===== src/rtl/gt_cache_pkg.sv =====
// Shared widths, FSM state type and line byte-extraction helper for the
// direct-mapped / victim cache miss controller.
package gt_cache_pkg;

    localparam int ADDR_W    = 32;
    localparam int LINE_BITS = 256;
    localparam int OFFSET_W  = 5;
    localparam int IDX_W     = 5;
    localparam int LADDR_W   = ADDR_W - OFFSET_W;
    localparam int TAG_W     = LADDR_W - IDX_W;

    typedef enum logic [2:0] {
        IDLE,
        LOOKUP,
        VPROBE,
        MEMREQ,
        MEMWAIT,
        FILL,
        RESP
    } miss_state_t;

    function automatic logic [7:0] line_byte(input logic [LINE_BITS-1:0] line,
                                             input logic [OFFSET_W-1:0]  sel);
        return line[{sel, 3'b000} +: 8];
    endfunction

endpackage


===== src/rtl/gt_line_byte_sel.sv =====
// Byte selector: picks byte 'sel' out of a 256-bit cache line.
module gt_line_byte_sel
    import gt_cache_pkg::*;
(
    input  logic [LINE_BITS-1:0] line,
    input  logic [OFFSET_W-1:0]  sel,
    output logic [7:0]           byte_o
);

    always_comb begin
        byte_o = line_byte(line, sel);
    end

endmodule


===== src/rtl/gt_miss_controller.sv =====
// Load-miss sequencer: direct-map lookup, victim probe, memory line fetch,
// fill with victim eviction, byte return. Define GT_MISSCTL_STATS_EN for hit/miss counters.
module gt_miss_controller
    import gt_cache_pkg::*;
(
    input  logic                 CLK,
    input  logic                 RST,
    input  logic                 cpu_req_valid,
    input  logic [ADDR_W-1:0]    cpu_req_addr,
    output logic                 cpu_req_ready,
    output logic                 cpu_resp_valid,
    output logic [7:0]           cpu_resp_data,
    output logic [ADDR_W-1:0]    dm_addr,
    input  logic                 dm_hit,
    input  logic [7:0]           dm_rd_data,
    input  logic [LINE_BITS-1:0] dm_old_line,
    input  logic                 dm_old_valid,
    input  logic [TAG_W-1:0]     dm_old_tag,
    output logic                 dm_fill_en,
    output logic [LINE_BITS-1:0] dm_fill_line,
    output logic [LADDR_W-1:0]   vc_probe_laddr,
    input  logic                 vc_hit,
    input  logic [LINE_BITS-1:0] vc_line,
    output logic                 vc_insert_en,
    output logic [LADDR_W-1:0]   vc_insert_laddr,
    output logic [LINE_BITS-1:0] vc_insert_line,
    output logic                 mem_req_valid,
    input  logic                 mem_req_ready,
    output logic [LADDR_W-1:0]   mem_req_laddr,
    input  logic                 mem_resp_valid,
    input  logic [LINE_BITS-1:0] mem_resp_line
`ifdef GT_MISSCTL_STATS_EN
   ,output logic [31:0]          stat_hits,
    output logic [31:0]          stat_vhits,
    output logic [31:0]          stat_misses
`endif
);

    miss_state_t          state_q, state_d;
    logic [ADDR_W-1:0]    areg_q, areg_d;
    logic [LINE_BITS-1:0] fill_q, fill_d;
    logic                 resp_valid_q, resp_valid_d;
    logic [7:0]           resp_data_q, resp_data_d;
    logic                 fill_en_q, fill_en_d;
    logic                 ins_en_q, ins_en_d;
    logic [LADDR_W-1:0]   ins_laddr_q, ins_laddr_d;
    logic [LINE_BITS-1:0] ins_line_q, ins_line_d;
    logic                 mem_valid_q, mem_valid_d;
    logic [7:0]           sel_byte;

    gt_line_byte_sel u_byte_sel (
        .line   (fill_q),
        .sel    (areg_q[OFFSET_W-1:0]),
        .byte_o (sel_byte)
    );

    always_comb begin
        state_d      = state_q;
        areg_d       = areg_q;
        fill_d       = fill_q;
        resp_valid_d = 1'b0;
        resp_data_d  = resp_data_q;
        fill_en_d    = 1'b0;
        ins_en_d     = 1'b0;
        ins_laddr_d  = ins_laddr_q;
        ins_line_d   = ins_line_q;
        case (state_q)
            IDLE: begin
                if (cpu_req_valid) begin
                    areg_d  = cpu_req_addr;
                    state_d = LOOKUP;
                end
            end
            LOOKUP: begin
                if (dm_hit) begin
                    resp_valid_d = 1'b1;
                    resp_data_d  = dm_rd_data;
                    state_d      = IDLE;
                end else begin
                    state_d = VPROBE;
                end
            end
            VPROBE: begin
                if (vc_hit) begin
                    fill_d  = vc_line;
                    state_d = FILL;
                end else begin
                    state_d = MEMREQ;
                end
            end
            MEMREQ: begin
                if (mem_req_ready) state_d = MEMWAIT;
            end
            MEMWAIT: begin
                if (mem_resp_valid) begin
                    fill_d  = mem_resp_line;
                    state_d = FILL;
                end
            end
            FILL: begin
                resp_valid_d = 1'b1;
                resp_data_d  = sel_byte;
                state_d      = RESP;
            end
            RESP:    state_d = IDLE;
            default: state_d = IDLE;
        endcase

        // Strobes are registered, so they are raised on the transition into
        // the state that owns them; the displaced line is stable beforehand.
        mem_valid_d = (state_d == MEMREQ);
        if (state_d == FILL) begin
            fill_en_d = 1'b1;
            if (dm_old_valid) begin
                ins_en_d    = 1'b1;
                ins_laddr_d = {dm_old_tag, areg_q[OFFSET_W +: IDX_W]};
                ins_line_d  = dm_old_line;
            end
        end
    end

    always_ff @(posedge CLK or posedge RST) begin
        if (RST) begin
            state_q      <= IDLE;
            areg_q       <= '0;
            fill_q       <= '0;
            resp_valid_q <= 1'b0;
            resp_data_q  <= '0;
            fill_en_q    <= 1'b0;
            ins_en_q     <= 1'b0;
            ins_laddr_q  <= '0;
            ins_line_q   <= '0;
            mem_valid_q  <= 1'b0;
        end else begin
            state_q      <= state_d;
            areg_q       <= areg_d;
            fill_q       <= fill_d;
            resp_valid_q <= resp_valid_d;
            resp_data_q  <= resp_data_d;
            fill_en_q    <= fill_en_d;
            ins_en_q     <= ins_en_d;
            ins_laddr_q  <= ins_laddr_d;
            ins_line_q   <= ins_line_d;
            mem_valid_q  <= mem_valid_d;
        end
    end

    assign cpu_req_ready   = (state_q == IDLE);
    assign cpu_resp_valid  = resp_valid_q;
    assign cpu_resp_data   = resp_data_q;
    assign dm_addr         = areg_q;
    assign dm_fill_en      = fill_en_q;
    assign dm_fill_line    = fill_q;
    assign vc_probe_laddr  = areg_q[ADDR_W-1:OFFSET_W];
    assign vc_insert_en    = ins_en_q;
    assign vc_insert_laddr = ins_laddr_q;
    assign vc_insert_line  = ins_line_q;
    assign mem_req_valid   = mem_valid_q;
    assign mem_req_laddr   = areg_q[ADDR_W-1:OFFSET_W];

`ifdef GT_MISSCTL_STATS_EN
    logic [31:0] hits_q, hits_d, vhits_q, vhits_d, misses_q, misses_d;

    always_comb begin
        hits_d   = hits_q;
        vhits_d  = vhits_q;
        misses_d = misses_q;
        if (state_q == LOOKUP && dm_hit && hits_q != '1)
            hits_d = hits_q + 32'd1;
        if (state_q == VPROBE && vc_hit && vhits_q != '1)
            vhits_d = vhits_q + 32'd1;
        if (state_q == VPROBE && !vc_hit && misses_q != '1)
            misses_d = misses_q + 32'd1;
    end

    always_ff @(posedge CLK or posedge RST) begin
        if (RST) begin
            hits_q   <= '0;
            vhits_q  <= '0;
            misses_q <= '0;
        end else begin
            hits_q   <= hits_d;
            vhits_q  <= vhits_d;
            misses_q <= misses_d;
        end
    end

    assign stat_hits   = hits_q;
    assign stat_vhits  = vhits_q;
    assign stat_misses = misses_q;
`endif

endmodule


===== config.mk =====
export PLATFORM = asap7
export DESIGN_NAME = gt_miss_controller
export DESIGN_NICKNAME = d
export VERILOG_FILES = /design/src/rtl/gt_cache_pkg.sv /design/src/rtl/gt_line_byte_sel.sv /design/src/rtl/gt_miss_controller.sv
export SDC_FILE = /design/constraint.sdc
export NUM_CORES = 1
export LEC_CHECK = 0
export BUFFER_PORTS_ARGS = -buffer_cell BUFx2_ASAP7_75t_R
export CORE_AREA = 1 1 49.2 49.4
export CORNER = TC
export CTS_CLUSTER_DIAMETER = 8
export DETAILED_ROUTE_END_ITERATION = 10
export DIE_AREA = 0 0 50.2 50.4
export GPL_ROUTABILITY_DRIVEN = 0
export PLACE_DENSITY = 0.54
export SYNTH_ARGS = -nofsm -noshare
export SYNTH_HDL_FRONTEND = slang
export SYNTH_SLANG_ARGS = --single-unit

===== constraint.sdc =====
# times in ps, capacitances in fF
create_clock -name CLK -period 1860 [get_ports CLK]
set_clock_uncertainty 20 [all_clocks]
set_input_delay 372 -clock CLK [delete_from_list [all_inputs] [get_ports CLK]]
set_output_delay 372 -clock CLK [all_outputs]
set_load 3 [all_outputs]

==> flow_summary.ini <==
[placed_design]
portBuffers = 1475
dpl_cell_area_um2 = 591
dpl.hpwl_mm = 19.2

[logic_synthesis]
syn-cell-area_um2 = 465
synth_xor_area_share_pct = 0
async_reset_ff_share_pct = 100
syn_area_per_cell_um2 = 0.131
synth_cell_types = 26
synth_comb_area_leader = compound AO/OA/AOI/OAI gates
synth_seq_cells = 586
ys.flop_type = DFFASRHQNx1
ys_warn_count = 1
yosysTopAreaCell = DFFASRHQNx1
yosys.area_share.simple_pct = 18.6
ys_seq_area_share_pct = 47.8
synth_top_cell_area_share_pct = 47.8
synth_compound_area_share_pct = 22.8
synthAdderAreaFrac_pct = 0
synth_cells = 3543
synth_area_leaders = DFFASRHQNx1 48%, OA21x2 13%, NAND2x1 7.0%

[cts]
cts.htree.levels = 2
cts-root-buf = BUFx16f
numClockSinks = 586
cts_buffers = 61
clock_latency_ps = 98
cts_tree = done
post_cts_resized = 0
clk_pin_slew_worst_paths_ps = 13
clock_path_buffers = 3
hold_buffers = 0
cts_setup_buffers = 0

[outcome]
violations = max-slew violations
status = finished, violations left

[timing]
setup_viol = 0
fmax_mhz = 1170
maxSlewViolCount = 33
finalCritPeriodShare_pct = 46.1
rsz0062_at_grt = false
maxSlewHeadroom_pct = -6.33
tightest_slew_ps = 340
fin_crit_ps = 858
setup_tns_ps = 0
hold_viol = 0

[hold_path]
hold_path_class = reg2reg
hold-path-cell-count = 2

[critical_path]
crit_slowest_cell = BUFx3
required_ps = 1915
cp_common_cell = BUFx3
crit_path_cell_trace = BUFx2 -> AND3x1 -> OAI21x1 -> BUFx6f -> BUFx10 -> BUFx3 -> BUFx3 -> OA21x2
path_delay_family = buffers and inverters
rr_worst_depth = 9
worstSetupPathType = in2reg
cp_num_cells = 8
worst_setup_path_end_kind = register
critPathArrivalTime_ps = 913
max_stage_delay_ps = 89
crit_fanout = 105
worstSetupStartpointType = input pin
critPathBufInv = 5

[global_route]
grt_overflow = 0
grt_pass1_vias = 37000
grtUsageTotal_pct = 10.6
grt_max_degree = 130
grt_pass1_wl_mm = 30.5

[layout]
fin_nets = 6231
mostFrequentLayoutCells = 1479 x BUFx2, 587 x INVx1, 587 x OA21x2, 586 x DFFASRHQNx1, 586 x TIEHIx1
n_fill_cell = 10700
design_area_um2 = 629
final_common_cell = BUFx2
post_route_cells_drive_above_1_share_pct = 48.0
diodes = 0
register_area_um2 = 222
final_core_util_pct = 27.2
multi_input_area_um2 = 192
area_growth_pct = 35.4

[detailed_routing]
routed_wl_mm = 23.5
viasPerCell = 7.22
dr.pass1.iters = 4
num_vias = 42500
drc = 0
drt_iter0_drc = 970
ant_nets = 0
routedWlPerCell_um = 3.98

[power_and_ir_drop]
leakagePower_nw = 460
p_seq_share_pct = 28.2
ir_drop_uv = 1730
p_clk_share_pct = 20.1
internal_power_mw = 1.65
p_sw_mw = 1.13
power.density_nw_per_um2 = 4410
power_frac_comb_pct = 51.7
p_sw_share_pct = 40.7

[die]
initial_core_util_pct = 20.1
rows = 178
die_x_um = 50.2
ios = 1476
dieArea_um2 = 2530
core_region_area_um2 = 2310
fp.dieH_um = 50.4

[run]
drv_cap = 0
## state kept, by name, indices dropped and copies added, names as in the netlist, 3 cells and up
| signal | cells |
|---|---|
| dm_fill_line | 256 |
| vc_insert_line | 256 |
| dm_addr | 32 |
| vc_insert_laddr | 27 |
| cpu_resp_data | 8 |
| state_q | 3 |
## per-stage QoR
step                cells  worst slack, ps  hold slack, ps  power [mW]
floorplan            4128              655            49.0        1.79
global placement     5774              932            50.1        2.23
detailed placement   5774              933            50.2        2.24
CTS                  5889             1052            50.8        2.80
global route         5891              993            52.0        2.87
finish               5891             1002            50.5        2.78
## cell usage after synthesis, types with 2 or more instances
cell type    number
INVx1           589
OA21x2          587
DFFASRHQNx1     586
NAND2x1         372
AO21x1          346
OR3x1           287
AND2x2          265
BUFx2           265
OA211x2         122
BUFx3            42
NOR2x1           25
OR4x1            23
AND3x1            7
AO221x1           7
BUFx6f            4
BUFx4f            3
BUFx12f           2
INVx2             2
INVx3             2
## cells by family (layout without fill, tap and decap cells)
family,Yosys count,count (layout)
AOI/OAI and AO/OA,1065,1065
buffers and inverters,909,2226
DFF,586,586
other,1,586
and+or+nand+nor,982,982
## layer usage
metal | global-route usage (%) | share of wire (%) | wire, µm | vias to the layer above
M1 | - | - | - | 14400
M2 | 19.3 | 30 | 7080 | 23600
M3 | 20.9 | 46 | 10800 | 3538
M4 | 6.87 | 15 | 3490 | 902
M5 | 5.28 | 8.6 | 2010 | 20
M6 | 0.00240 | 0.0085 | 2 | 4
M7 | 0.142 | 0.15 | 36 | -
## worst register-to-register path, delay by kind of cell, from the launching register on
family	cells	stage delay [ps]
buf+inv	3	323
flops	1	110
simple gates	2	116
compound gates	4	141
## worst paths after layout
path / start / end / slack [ps]
max: mem_resp_valid / dm_fill_line[36] / 1002
min: dm_fill_line[255] / dm_fill_line[255] / 51
max reg2reg: dm_addr[1] / cpu_resp_data[5] / 1145
min reg2reg: dm_fill_line[255] / dm_fill_line[255] / 51
max in group asynchronous: RST / vc_insert_line[251] / 1098
min in group asynchronous: RST / dm_fill_line[205] / 267
## area by class of cell
class                           instances  area share (%)
Clock inverter                         43            1.52
Timing Repair Buffer                 1518            17.9
Sequential cell                       586            35.3
Clock buffer                           72            4.40
Tie cell                              586            4.07
Multi-Input combinational cell       2047            30.5
Inverter                              593            4.16
Tap cell                              446            2.07
## power groups by stage
stage | registers (mW) | clock network (mW) | logic, mW
after floorplan | 0.768 | 0 | 1.02
after global placement | 0.791 | 0 | 1.44
after detailed placement | 0.790 | 0 | 1.45
after CTS | 0.783 | 0.563 | 1.45
after global routing | 0.793 | 0.578 | 1.50
final | 0.782 | 0.559 | 1.44
Note: power is estimated with default switching activity, not from simulation.
